[src/rtl/ant_pow_scan.sv]
// Antenna-power scan controller: walks the 16:1 selector and reports the strongest antenna.
// Optional build macro ANT_POW_SCAN_SUM_EN adds the sum_pow output (sum of all 16 powers).
module ant_pow_scan #(
  parameter int PW      = 32,
  parameter int MUX_LAT = 1
) (
  input  logic          clk,
  input  logic          rst,
  input  logic          start,
  output logic          busy,
  output logic [3:0]    ant_posinfo,
  input  logic [PW-1:0] ant_pow,
  output logic          done,
  output logic [PW-1:0] max_pow,
  output logic [3:0]    max_idx
`ifdef ANT_POW_SCAN_SUM_EN
  ,
  output logic [PW+3:0] sum_pow
`endif
);

  // state   | meaning
  // S_IDLE  | waiting for start, ant_posinfo held at 0
  // S_ISSUE | driving antenna indices 0..15, one per cycle
  // S_DRAIN | waiting MUX_LAT cycles for the last samples to return
  // S_DONE  | one-cycle done pulse, results just updated
  typedef enum logic [1:0] {S_IDLE, S_ISSUE, S_DRAIN, S_DONE} state_t;

  localparam logic [1:0] DRAIN_LOAD = 2'(MUX_LAT - 1);

  state_t              state, state_nxt;
  logic   [3:0]        idx;
  logic   [1:0]        tmr_drain;
  logic   [MUX_LAT-1:0] pv;
  logic   [3:0]        pidx [MUX_LAT];
  logic                samp_v;
  logic   [3:0]        samp_idx;
  logic   [PW-1:0]     run_pow, run_pow_nxt;
  logic   [3:0]        run_idx, run_idx_nxt;
  logic                enter_done;

  always_ff @(posedge clk) begin
    if (rst) state <= S_IDLE;
    else     state <= state_nxt;
  end

  always_comb begin
    state_nxt   = state;
    busy        = 1'b0;
    done        = 1'b0;
    ant_posinfo = 4'd0;
    case (state)
      S_IDLE:  if (start) state_nxt = S_ISSUE;
      S_ISSUE: begin
        busy        = 1'b1;
        ant_posinfo = idx;
        if (idx == 4'd15) state_nxt = S_DRAIN;
      end
      S_DRAIN: begin
        busy = 1'b1;
        if (tmr_drain == 2'd0) state_nxt = S_DONE;
      end
      S_DONE: begin
        done      = 1'b1;
        state_nxt = S_IDLE;
      end
      default: state_nxt = S_IDLE;
    endcase
  end

  assign enter_done = (state == S_DRAIN) && (tmr_drain == 2'd0);

  always_ff @(posedge clk) begin
    if (rst) begin
      idx       <= 4'd0;
      tmr_drain <= 2'd0;
    end else begin
      idx <= (state == S_ISSUE) ? idx + 4'd1 : 4'd0;
      if (state == S_ISSUE)
        tmr_drain <= DRAIN_LOAD;
      else if (state == S_DRAIN && tmr_drain != 2'd0)
        tmr_drain <= tmr_drain - 2'd1;
    end
  end

  // Delay line pairing each issued index with the power that returns MUX_LAT cycles later.
  always_ff @(posedge clk) begin
    if (rst) begin
      pv <= '0;
    end else begin
      pv[0] <= (state == S_ISSUE);
      for (int i = 1; i < MUX_LAT; i++) pv[i] <= pv[i-1];
    end
  end

  always_ff @(posedge clk) begin
    pidx[0] <= idx;
    for (int i = 1; i < MUX_LAT; i++) pidx[i] <= pidx[i-1];
  end

  assign samp_v   = pv[MUX_LAT-1];
  assign samp_idx = pidx[MUX_LAT-1];

  // Index 0 seeds the maximum; strict compare afterwards keeps the lowest index on ties.
  always_comb begin
    run_pow_nxt = run_pow;
    run_idx_nxt = run_idx;
    if (samp_v && (samp_idx == 4'd0 || ant_pow > run_pow)) begin
      run_pow_nxt = ant_pow;
      run_idx_nxt = samp_idx;
    end
  end

  always_ff @(posedge clk) begin
    if (rst) begin
      run_pow <= '0;
      run_idx <= 4'd0;
      max_pow <= '0;
      max_idx <= 4'd0;
    end else begin
      run_pow <= run_pow_nxt;
      run_idx <= run_idx_nxt;
      if (enter_done) begin
        max_pow <= run_pow_nxt;
        max_idx <= run_idx_nxt;
      end
    end
  end

`ifdef ANT_POW_SCAN_SUM_EN
  logic [PW+3:0] sum_acc, sum_nxt;

  assign sum_nxt = sum_acc + (samp_v ? {4'b0, ant_pow} : '0);

  always_ff @(posedge clk) begin
    if (rst) begin
      sum_acc <= '0;
      sum_pow <= '0;
    end else begin
      if (state == S_IDLE && start) sum_acc <= '0;
      else                          sum_acc <= sum_nxt;
      if (enter_done) sum_pow <= sum_nxt;
    end
  end
`endif

endmodule

[config.mk]
export PLATFORM = ihp-sg13g2
export DESIGN_NAME = ant_pow_scan
export DESIGN_NICKNAME = d
export VERILOG_FILES = /design/src/rtl/ant_pow_scan.sv
export SDC_FILE = /design/constraint.sdc
export NUM_CORES = 1
export LEC_CHECK = 0
export BUFFER_PORTS_ARGS = -buffer_cell sg13g2_buf_2
export CAP_MARGIN = 20
export CELL_PAD_IN_SITES_DETAIL_PLACEMENT = 0
export CELL_PAD_IN_SITES_GLOBAL_PLACEMENT = 1
export CORE_AREA = 18 18 157 160
export CTS_CLUSTER_SIZE = 7
export DETAILED_ROUTE_END_ITERATION = 8
export DIE_AREA = 0 0 175 178
export PLACE_DENSITY = 0.77
export SLEW_MARGIN = 20
export SYNTH_ARGS = -nofsm -noshare
export SYNTH_HDL_FRONTEND = slang
export SYNTH_SLANG_ARGS = --single-unit
export TNS_END_PERCENT = 100
[constraint.sdc]
create_clock -name clk -period 2.3 [get_ports clk]
set_input_delay 0.575 -clock clk [delete_from_list [all_inputs] [get_ports clk]]
set_output_delay 0.575 -clock clk [all_outputs]
set_load 0.03 [all_outputs]
Yosys cells after proc, flatten, opt, wreduce, memory -nomap -nowiden
Memories as Yosys holds them, arrays and structs flattened.
Cells that the tools add are included.
W data, S select, Z words.
{ "classes": {"bitwise": 1, "n_eq_ne": 7, "multipliers": 0, "n_lt_le_gt_ge": 1, "n_shift": 0, "reduce_logical": 12, "n_addsub": 2, "n_mux": 9, "div_mod_pow": 0} }
{ "op_table": {"columns": ["cell", "count"], "rows": [
  ["$gt A32 B32 Y1", 1],
  ["$mux W32", 1],
  ["$mux W4", 2],
  ["$pmux W2 S4", 1],
  ["$mux W2", 3],
  ["$reduce_or A2 Y1", 3],
  ["$add A4 B1 Y4 const B", 1],
  ["$eq A2 B2 Y1 const B", 2],
  ["$eq A4 B4 Y1 const B", 1],
  ["$logic_not A2 Y1", 2],
  ["$logic_not A4 Y1", 1],
  ["$ne A2 B2 Y1 const B", 2],
  ["$logic_and A1 B1 Y1", 3],
  ["$reduce_and A3 Y1", 1],
  ["$eq A2 B1 Y1 const B", 1],
  ["$mux W1", 2],
  ["$ne A2 B1 Y1 const B", 1],
  ["$reduce_bool A2 Y1", 1],
  ["$sub A2 B1 Y2 const B", 1],
  ["$logic_or A1 B1 Y1", 1],
  ["$not A1 Y1", 1]
]} }
{ "totals": {"romBits": 0, "n_memories": 1, "ram_bits": 4, "ff_bits": 81, "input_bits": 35, "output_inout_bits": 42, "wordCells": 41, "latch_bits": 0} }
{ "memory_table": {"columns": ["name", "depth", "word_bits", "read_ports", "rd_ports_with_merged_regs", "write_ports", "line_no", "source"], "rows": [
  ["pidx", 1, 4, 1, 0, 1, "35", "logic [3:0] pidx [MUX_LAT];"]
]} }

Logic depth before layout (Yosys ltp)
Gate-level depths: netlist (run 1).
{ "logic_depth": {"ltp_word": 4, "mapped_depth": 12, "depth_no_buf": 9} }

Least setup slack after synthesis (run 1)
Ideal clock, no wire load.
{ "synth_path": {"kind": "input to register", "startpoint": "input ant_pow[26]", "endpoint": "register max_pow[15]", "setup_slack_ns": 0.294, "t_arrival_ns": 1.884, "n_path_buf": 2, "setup_ns": 0.122, "path_stages": 11, "required_time_ns": 2.178, "cell_sequence": "xor2_1 nor4_1 nand4_1 nor3_2 a221oi_1 a21o_1 a21oi_2 buf_8 buf_16 mux2_2 a21oi_2"} }
{ "synth_via": {"elab_chain_cells": 4} }
{ "synth_rtl": {"columns": ["item", "line_no", "source"], "rows": [
  ["from (decl)", "12", "input logic [PW-1:0] ant_pow,"],
  ["$gt A32 B32 Y1", "108", "if (samp_v && (samp_idx == 4'd0 || ant_pow > run_pow)) begin"],
  ["$logic_or A1 B1 Y1", "108", null],
  ["$logic_and A1 B1 Y1", "108", null],
  ["$mux W32", "108", null],
  ["to (signal assigned)", "124", "max_pow <= run_pow_nxt;"],
  ["to (decl)", "14", "output logic [PW-1:0] max_pow,"]
]} }
Every way passes these cells.
A chain may end at the register's enable or synchronous reset.

Worst setup path after layout (run 1)
{ "layout_path": {"startpoint": "input ant_pow[10]", "endpoint": "register max_pow[24]"} }
Same word-level chain as after synthesis.

==> reports/summary.txt, run 1 <==
Run status: complete, but fails checks
Failing checks: fanout limit
Avg WL per Cell: 22.92 um
Normalized max-slew margin: 82.11%
PostCTS Resize Cnt: 0
Clk Latency, worst-skew pair: 0.30 ns
Crit path capture type: flop
Core area: 19,400 um2
Crit path from: ant_pow[10]
I/O Pins: 77
Reg-to-Reg Start: run_pow[5]$_SDFF_PP0_
Hold-fix buffers at CTS: 0
WHS: 0.2425 ns
Power per cell area: 358.3 nW/um2
Largest net degree at the start of global routing: 17
Worst path cell trace: buf_2 > xor2_1 > nor4_1 > nand2_1 > nor4_1 > a21o_1 > a21oi_2 > buf_2 > buf_2 > nand2b_1 > a21oi_1
Worst Path Required: 2.47 ns
Crit path time final: 2.032 ns
Critical Path AT: 2.20 ns
Number of synthesized register bits: 85
Pre-CTS setup slack: -0.008313 ns
Fin. max-slew vios: 0
Synth cell count leaders: dfrbpq_1, a21oi_1, nand2b_1
ANT cells: 0
Multi-input logic area: 3923 um2
DIE WIDTH: 175 um
Crit path kind: in -> reg
CTS Buf Count: 17
# Taps: 0
Final instance area: 10,690 um2
Remaining DRCs: 0
Max incr delay on CP: 0.29 ns
Slew @ Worst Pin: 0.4487 ns
Count leader, synth: dfrbpq_1
Vias in the first global route: 4,195
Crit start category: input pin
Share of cells above drive strength 1: 23.51%
Max FO, Critical Path: 8
HPWL Detailed: 13.04 mm
First-pass GRT wire length: 26.54 mm
Synth-to-Final Area Change: 22.78%
Pre-Repair DR Iteration Count: 4
Detailed-route via count: 3,942
Clock Pin Slew Worst Setup and Hold Paths: 0.03 ns
Global Route Usage Sum: 7.480%
Sequential fraction of the synthesis area: 47.84%
I/O Buffers: 76
Clk buf depth: 2
Mapped cell area: 8704 um2
Max-fanout violation count: 1
H-tree Lvls: 4
Hold Path Class: reg -> reg
Finished Layout Cells: 723
Total power: 3.829 mW
FP Rows: 37
YS warnings: 1
Primary FF master, synth: dfrbpq_1
Initial DRC Count: 156
Final wirelength: 16.57 mm
Post-place instance area: 9878 um2
Filler cells: 1,112
Hold Crit Start: idx[3]$_SDFF_PP0_
Synth cell types: 33
Slowest stage cell, crit path: nor4_1
Max_cap viols: 0
Max VDD drop: 6.423 mV
Final ANT Viol Nets: 0
GR Overflow Total: 0
Achievable Freq: 492.2 MHz
CTS tree: built
Postcts setup bufs: 0
Final nets: 749
Final setup vio count: 0
Mean Syn Cell Area: 16.74 um2
Static Leak: 597.0 nW
Final Hold Vio Count: 0
RD Place Congestion: 0.4861
Area contributors post-synth: dfrbpq_1, a21oi_1, a21oi_2
Register Area: 4164 um2
Total negative slack: 0 ns
Largest delay share family, worst path: simple AND/OR/NAND/NOR gates
RSZ-0062 raised after global routing: false
Sink Count: 85
Dpl cells: 695
Starting Density: 44.86%
Die ar.: 31,150 um2
Leading area contributor after synthesis: dfrbpq_1
Top cell type's share of synthesized area: 47.84%
Most frequent CP cell: buf_2
Synth Instances: 520
Via density: 5.452
Buf/Inv on CP: 3
Fin util: 55.08%
Die height: 178 um
Period utilization: 88.33%
CTS root buffer: buf_8
Initial antenna violation count: 0
Final worst slack: 0.2684 ns
Post-Route Skew: 0.002940 ns
layout make-up:
class	instances	area share, %
sequential	85	38.96
multi-input combinational	381	36.71
timing repair buffer	121	9.813
clock buffer	17	7.012
tie	85	5.773
inverter	23	1.171
clock inverter	11	0.5603
report_power, final:
part	switching [mW]	internal, mW	total (mW)
Clock	0.485	1.05	1.54
Sequential	0.0160	2.04	2.05
Combinational	0.139	0.0968	0.236
Total	0.640	3.19	3.83
sequential cells by signal (all words and copies together) (netlist names), 2 cells and up:
| register | flops |
|---|---|
| idx | 4 |
| state | 2 |
| tmr_drain | 2 |
| pidx | 4 |
| run_pow | 32 |
| max_pow | 32 |
| run_idx | 4 |
| max_idx | 4 |
cells in the final DEF, fill, tap and decap left out, drive strengths merged, types with 19 or more instances in the layout:
| cell type | count |
|---|---|
| nand2b | 48 |
| tiehi | 85 |
| nor2 | 19 |
| o21ai | 46 |
| inv | 34 |
| a21oi | 110 |
| dfrbpq | 85 |
| nand2 | 49 |
| buf | 138 |
| nor2b | 19 |
worst register-to-register path: cells and delay by family (launching register included):
family / cells / stage delay [ns]
buf+inv: 2 / 0.28
compound gates: 3 / 0.37
simple gates: 4 / 0.78
xor+xnor: 1 / 0.11
flops: 1 / 0.20
layer usage:
metal | wire length, um | part of all wire, % | track usage (%) | vias up
Metal5 | 0 | 0 | 0 | -
Metal4 | 230 | 1.4 | 0 | 0
Metal3 | 7303 | 44 | 11.90 | 41
Metal2 | 9040 | 55 | 18.91 | 1741
Metal1 | - | - | - | 2160
path summary, 6_finish.rpt:
check                        endpoint  slack [ns]  cells past startpoint
min reg2reg        pidx[0][3]$_DFF_P_        0.24                      0
min                pidx[0][3]$_DFF_P_        0.24                      0
max reg2reg  max_pow[24]$_SDFFE_PP0P_        0.44                     10
max          max_pow[24]$_SDFFE_PP0P_        0.27                     11
kinds of logic after synthesis:
logic type / Yosys count / share of synthesized area [%]
xor+xnor: 26 / 4.336
buf+inv: 53 / 7.004
compound gates: 168 / 20.05
simple gates: 183 / 19.83
mux: 4 / 0.8547
other cells: 1 / 0.08339
flops: 85 / 47.84
Power figures use the tool's default switching activity.
==> run 2: changes to the inputs <==
- CORE_AREA: 18 18 157 160 -> 18 18 206 209
- DIE_AREA: 0 0 175 178 -> 0 0 224 227
- PLACE_DENSITY: 0.77 -> 0.45
==> run 2 against run 1 <==
Against the previous run:
- the flow still finishes with violations (fanout limit)
- fmax shrank 3.0%
- largest power group unchanged
- count of clock-buffer cells in the layout is the same
- register-to-register slack got worse by 0.11 ns
==> reports/summary.txt, run 2 (same netlist as run 1, synthesis figures left out) <==
Run status: complete, but fails checks
Failing checks: fanout limit
H-tree Lvls: 4 (unchanged)
Slew @ Worst Pin: 0.5331 ns (+0.08442 ns)
Crit path capture type: flop
Final instance area: 10,900 um2 (+2.0%)
Biggest regs: max_pow x32, run_pow x32
Max_cap viols: 0 (unchanged)
Crit start category: input pin
RD Place Congestion: 0.4886 (+0.51%)
Global Route Usage Sum: 5.123% (-2.4 points)
Final nets: 766 (+2.3%)
CTS root buffer: buf_8
RSZ-0062 raised after global routing: false
Max FO, Critical Path: 8 (unchanged)
Normalized max-slew margin: 78.74% (-3.4 points)
Final ANT Viol Nets: 0 (unchanged)
Synth-to-Final Area Change: 25.20%
CTS Buf Count: 17 (unchanged)
FP Rows: 50 (+35%)
Clk Latency, worst-skew pair: 0.30 ns (about the same)
Switching part of the total power: 17.26% (+0.55 points)
Worst Path Required: 2.47 ns (about the same)
Most frequent CP cell: buf_2
Share of cells above drive strength 1: 24.19% (+0.68 points)
Core area: 35,470 um2 (+83%)
Max-fanout violation count: 1 (unchanged)
PostCTS Resize Cnt: 0 (unchanged)
Achievable Freq: 477.7 MHz (-3.0%)
Total negative slack: 0 ns (unchanged)
Most common cell after layout, fill and taps aside: buf_2
Final Hold Vio Count: 0 (unchanged)
Period utilization: 91.02% (+2.7 points)
Finished Layout Cells: 740 (+2.4%)
Buf/Inv on CP: 4 (+1)
Via density: 5.380 (-1.3%)
DIE WIDTH: 224 um (+28%)
Postcts setup bufs: 0 (unchanged)
Die ar.: 50,850 um2 (+63%)
Remaining DRCs: 0 (unchanged)
Initial antenna violation count: 0 (unchanged)
Max VDD drop: 6.700 mV (+4.3%)
Largest net degree at the start of global routing: 17 (unchanged)
# Taps: 0 (unchanged)
Clk buf depth: 2 (unchanged)
Worst path cell trace: buf_2 > xor2_1 > nor4_1 > nand4_1 > buf_1 > nor2b_2 > a22oi_1 > a21o_1 > a21oi_2 > buf_2 > buf_2 > nand2b_1 > a21oi_2
Fin util: 30.72% (-24 points)
Initial DRC Count: 71 (-54%)
Crit path time final: 2.093 ns (+0.06186 ns)
GR Overflow Total: 0 (unchanged)
Routed Metal2 length: 10.19 mm (+13%)
Max incr delay on CP: 0.24 ns (-0.05 ns)
Sink Count: 85 (unchanged)
CTS tree: built
Slowest stage cell, crit path: nor4_1
Final setup vio count: 0 (unchanged)
DR WL Metal3: 8.752 mm (+20%)
Clock Pin Slew Worst Setup and Hold Paths: 0.03 ns (about the same)
Clock Power Share: 40.4% (+0.2 points)
Starting Density: 24.54% (-20 points)
Hold-fix buffers at CTS: 0 (unchanged)
Hold Path Class: reg -> reg
Vias in the first global route: 4,413 (+5.2%)
Detail Route Metal4 WL: 84 um (-63%)
Critical Path AT: 2.27 ns (+0.07 ns)
Detailed-route via count: 3,981 (+0.99%)
Power per cell area: 355.0 nW/um2 (-0.92%)
Psw: 0.6677 mW (+4.3%)
Fin. max-slew vios: 0 (unchanged)
Post-place instance area: 10,090 um2 (+2.1%)
Part of the power in registers: 53.1% (-0.5 points)
Post-Route Skew: 0.004714 ns (+0.001774 ns)
Dpl cells: 712 (+2.4%)
Pint: 3.200 mW (+0.33%)
Crit path kind: in -> reg
I/O Pins: 77 (unchanged)
Die height: 227 um (+28%)
HPWL Detailed: 14.87 mm (+14%)
Most frequent cells in the layout: buf_2, dfrbpq_1, tiehi, a21oi_1, nand2b_1
Avg WL per Cell: 25.71 um (+12%)
Final wirelength: 19.03 mm (+15%)
I/O Buffers: 76 (unchanged)
First-pass GRT wire length: 29.41 mm (+11%)
Largest delay share family, worst path: simple AND/OR/NAND/NOR gates
Combinational fraction of design power: 6.5% (+0.3 points)
ANT cells: 0 (unchanged)
Static Leak: 1579 nW (+160%)
Pre-Repair DR Iteration Count: 4 (unchanged)
Total power: 3.869 mW (+1.0%)
[run 2: cell types whose count changed in the layout (fill, tap and decap cells not counted)]
| cell | previous run | this run |
|---|---|---|
| buf_1 | 35 | 43 |
| buf_8 | 2 | 5 |
| buf_2 | 85 | 86 |
| buf_4 | 0 | 5 |
[run 2: cell type report]
cell class	count	area, um2
fillers	2414	24570
flip-flops and latches	85	4164
multi-input cells	381	3923
repair buffers	138	1259
clock buffers	17	749.3
tie cells	85	616.9
inverters	23	125.2
clock inverters	11	59.88
[run 2: power by group through the flow]
stage                     combinational [mW]  sequential, mW  clock, mW
after floorplan                        0.182            2.07          0
final                                  0.252            2.05       1.56
after global placement                 0.252            2.07          0
after detailed placement               0.252            2.07          0
after CTS                              0.254            2.05       1.62
after global routing                   0.281            2.05       1.68
[run 2: final timing paths]
| kind | end | from | cells past startpoint | slack (ns) |
|---|---|---|---|---|
| max | run_pow[16]$_SDFF_PP0_ | ant_pow[26] | 13 | 0.21 |
| min | pidx[0][3]$_DFF_P_ | idx[3]$_SDFF_PP0_ | 0 | 0.25 |
| max reg2reg | run_pow[16]$_SDFF_PP0_ | run_pow[26]$_SDFF_PP0_ | 12 | 0.33 |
| min reg2reg | pidx[0][3]$_DFF_P_ | idx[3]$_SDFF_PP0_ | 0 | 0.25 |
[run 2: per-layer routing]
| metal | track usage [%] | up-vias | share of wire, % |
|---|---|---|---|
| Metal1 | - | 2191 | - |
| Metal2 | 12.29 | 1758 | 54 |
| Metal3 | 8.615 | 32 | 46 |
| Metal4 | 0 | 0 | 0.44 |
| Metal5 | 0 | - | 0 |
[run 2: metrics by stage]
stage,hold WS (ns),setup slack [ns]
floorplan,0.1911,0.2939
global placement,0.2426,-0.07463
detailed placement,0.2442,-0.1309
CTS,0.2537,0.2006
global route,0.2649,0.09813
finish,0.2526,0.2066
[run 2: worst reg2reg max path, delay by kind of cell (launching register included)]
family          cells  stage delay [ns]
xor+xnor            1             0.11
compound gates      4             0.46
flops               1             0.20
buf+inv             3             0.44
simple gates        4             0.62
==> run 3: changes to the inputs <==
- CORE_AREA: 18 18 206 209 -> 18 18 243 179
- DIE_AREA: 0 0 224 227 -> 0 0 261 197
- PLACE_DENSITY: 0.45 -> 0.44
==> run 3 against run 2 <==
Against the previous run:
- non-clock buffer count up 2
- clock skew about the same
- via count down 1.3%
- largest cell class unchanged
- flip-flop and latch count unchanged
- clock power about the same
- cell count up 0.27%
- critical path type unchanged
- design area up 1.2%
- largest power group unchanged
- the flow still finishes with violations (fanout limit)
- critical endpoint is now max_pow[3]$_SDFFE_PP0P_
==> reports/summary.txt, run 3 (same netlist as run 1, synthesis figures left out) <==
Run status: complete, but fails checks
Failing checks: fanout limit
Initial antenna violation count: 0 (unchanged)
Largest net degree at the start of global routing: 17 (unchanged)
Final worst slack: 0.3452 ns (+0.1387 ns)
Multi-input logic area: 3923 um2 (unchanged)
Routed Metal2 length: 9.787 mm (-4.0%)
Fin. max-slew vios: 0 (unchanged)
Critical Path AT: 2.13 ns (-0.14 ns)
Clk buf depth: 2 (unchanged)
Worst Path Required: 2.48 ns (about the same)
CTS Buf Count: 17 (unchanged)
Avg WL per Cell: 26.05 um (+1.3%)
Achievable Freq: 511.6 MHz (+7.1%)
Slew @ Worst Pin: 0.3253 ns (-0.2078 ns)
Hold depth: 0 (unchanged)
Psw: 0.6682 mW (about the same)
Clock Power Share: 40.2% (-0.2 points)
Slowest stage cell, crit path: nand4_1
I/O Buffers: 76 (unchanged)
ANT cells: 0 (unchanged)
Power per cell area: 352.1 nW/um2 (-0.83%)
Clock Pin Slew Worst Setup and Hold Paths: 0.03 ns (about the same)
Worst r2r path cells: 13 (+1)
Worst path cell trace: buf_2 > xor2_1 > nor4_1 > nand4_1 > buf_1 > nor3_2 > a221oi_1 > a21o_1 > a21oi_2 > buf_8 > buf_8 > buf_1 > nand2b_1 > a21oi_1
Global Route Usage Sum: 5.228% (+0.10 points)
Combinational fraction of design power: 6.9% (+0.4 points)
RSZ-0062 raised after global routing: false
Detailed-route via count: 3,930 (-1.3%)
Max VDD drop: 7.795 mV (+16%)
DIE WIDTH: 261 um (+17%)
Normalized max-slew margin: 87.03% (+8.3 points)
Post-Route Skew: 0.004281 ns (-0.0004330 ns)
Most frequent cells in the layout: dfrbpq_1, tiehi, buf_2, a21oi_1, nand2b_1
Detail Route Metal4 WL: 31 um (-63%)
Crit path time final: 1.955 ns (-0.1387 ns)
Filler cells: 2,413 (-0.041%)
Die ar.: 51,420 um2 (+1.1%)
Hold Path Class: reg -> reg
Final ANT Viol Nets: 0 (unchanged)
PostCTS Resize Cnt: 0 (unchanged)
DR WL Metal3: 9.513 mm (+8.7%)
Max_cap viols: 0 (unchanged)
Crit path capture type: flop
Switching part of the total power: 17.21% (-0.047 points)
Reg-to-Reg Start: run_pow[26]$_SDFF_PP0_
Period utilization: 84.99% (-6.0 points)
HPWL Detailed: 15.56 mm (+4.7%)
Via density: 5.296 (-1.5%)
Max FO, Critical Path: 8 (unchanged)
Final wirelength: 19.33 mm (+1.6%)
Hold-fix buffers at CTS: 0 (unchanged)
Synth-to-Final Area Change: 26.70%
Remaining DRCs: 0 (unchanged)
Static Leak: 1589 nW (+0.66%)
I/O Pins: 77 (unchanged)
Pre-CTS setup slack: 0.01030 ns (+0.1412 ns)
Crit path from: ant_pow[29]
Starting Density: 24.40% (-0.13 points)
Share of cells above drive strength 1: 23.99% (-0.20 points)
Sink Count: 85 (unchanged)
Initial DRC Count: 115 (+62%)
Crit path kind: in -> reg
Final instance area: 11,030 um2 (+1.2%)
Pint: 3.213 mW (+0.42%)
Pre-Repair DR Iteration Count: 4 (unchanged)
Postcts setup bufs: 0 (unchanged)
Final Hold Vio Count: 0 (unchanged)
CTS root buffer: buf_8
Part of the power in registers: 52.9% (-0.2 points)
GR Overflow Total: 0 (unchanged)
CTS tree: built
Final setup vio count: 0 (unchanged)
Vias in the first global route: 4,360 (-1.2%)
Core area: 35,660 um2 (+0.54%)
FP Rows: 42 (-16%)
Register Area: 4164 um2 (unchanged)
Final nets: 768 (+0.26%)
First-pass GRT wire length: 30.23 mm (+2.8%)
H-tree Lvls: 4 (unchanged)
Post-place instance area: 10,220 um2 (+1.3%)
Crit start category: input pin
Max-fanout violation count: 1 (unchanged)
Hold Crit Start: idx[3]$_SDFF_PP0_
Die height: 197 um (-13%)
RD Place Congestion: 0.4767 (-2.4%)
Clk Latency, worst-skew pair: 0.30 ns (about the same)
# Taps: 0 (unchanged)
Max incr delay on CP: 0.17 ns (-0.07 ns)
Biggest regs: max_pow x32, run_pow x32
run 3: changes by cell type in the layout (fill, tap and decap cells not counted), sizes merged:
cell  delta
buf      +2
run 3: worst paths after layout:
kind                                  end  slack, ns
setup reg to reg  max_pow[3]$_SDFFE_PP0P_       0.48
hold / removal         pidx[0][3]$_DFF_P_       0.25
setup / recovery  max_pow[3]$_SDFFE_PP0P_       0.35
hold reg to reg        pidx[0][3]$_DFF_P_       0.25
run 3: per-layer routing:
layer | vias to the layer above | part of all wire, % | global-route usage [%]
Metal3 | 14 | 49 | 9.367
Metal5 | - | 0 | 0
Metal1 | 2202 | - | -
Metal4 | 0 | 0.16 | 0
Metal2 | 1714 | 51 | 11.78
run 3: worst max-delay path, delay by kind of cell:
kind	cells	cell delay [ns]
compound gates	4	0.40
xor+xnor	1	0.11
simple gates	4	0.55
buf+inv	5	0.49
run 3: layout make-up:
type,count,area share [%]
Sequential cell,85,37.76
Multi-Input combinational cell,381,35.57
Timing Repair Buffer,140,12.60
Clock buffer,17,6.795
Tie cell,85,5.594
Inverter,23,1.135
Clock inverter,11,0.5429
run 3: power groups by stage:
| stage | clock [mW] | sequential, mW | combinational, mW |
|---|---|---|---|
| after global placement | 0 | 2.07 | 0.268 |
| after detailed placement | 0 | 2.07 | 0.269 |
| after floorplan | 0 | 2.07 | 0.182 |
| after global routing | 1.67 | 2.06 | 0.301 |
| final | 1.56 | 2.05 | 0.267 |
| after CTS | 1.61 | 2.05 | 0.270 |
run 3: per-stage QoR:
step	total power, mW	utilization, %	TNS [ns]	instances	hold WS [ns]
floorplan	2.249	-	0	604	0.1911
global placement	2.341	28.65	-0.00007105	714	0.2405
detailed placement	2.342	28.65	0	714	0.2385
CTS	3.935	30.92	0	742	0.2497
global route	4.031	30.92	0	742	0.2622
finish	3.883	30.92	0	742	0.2499
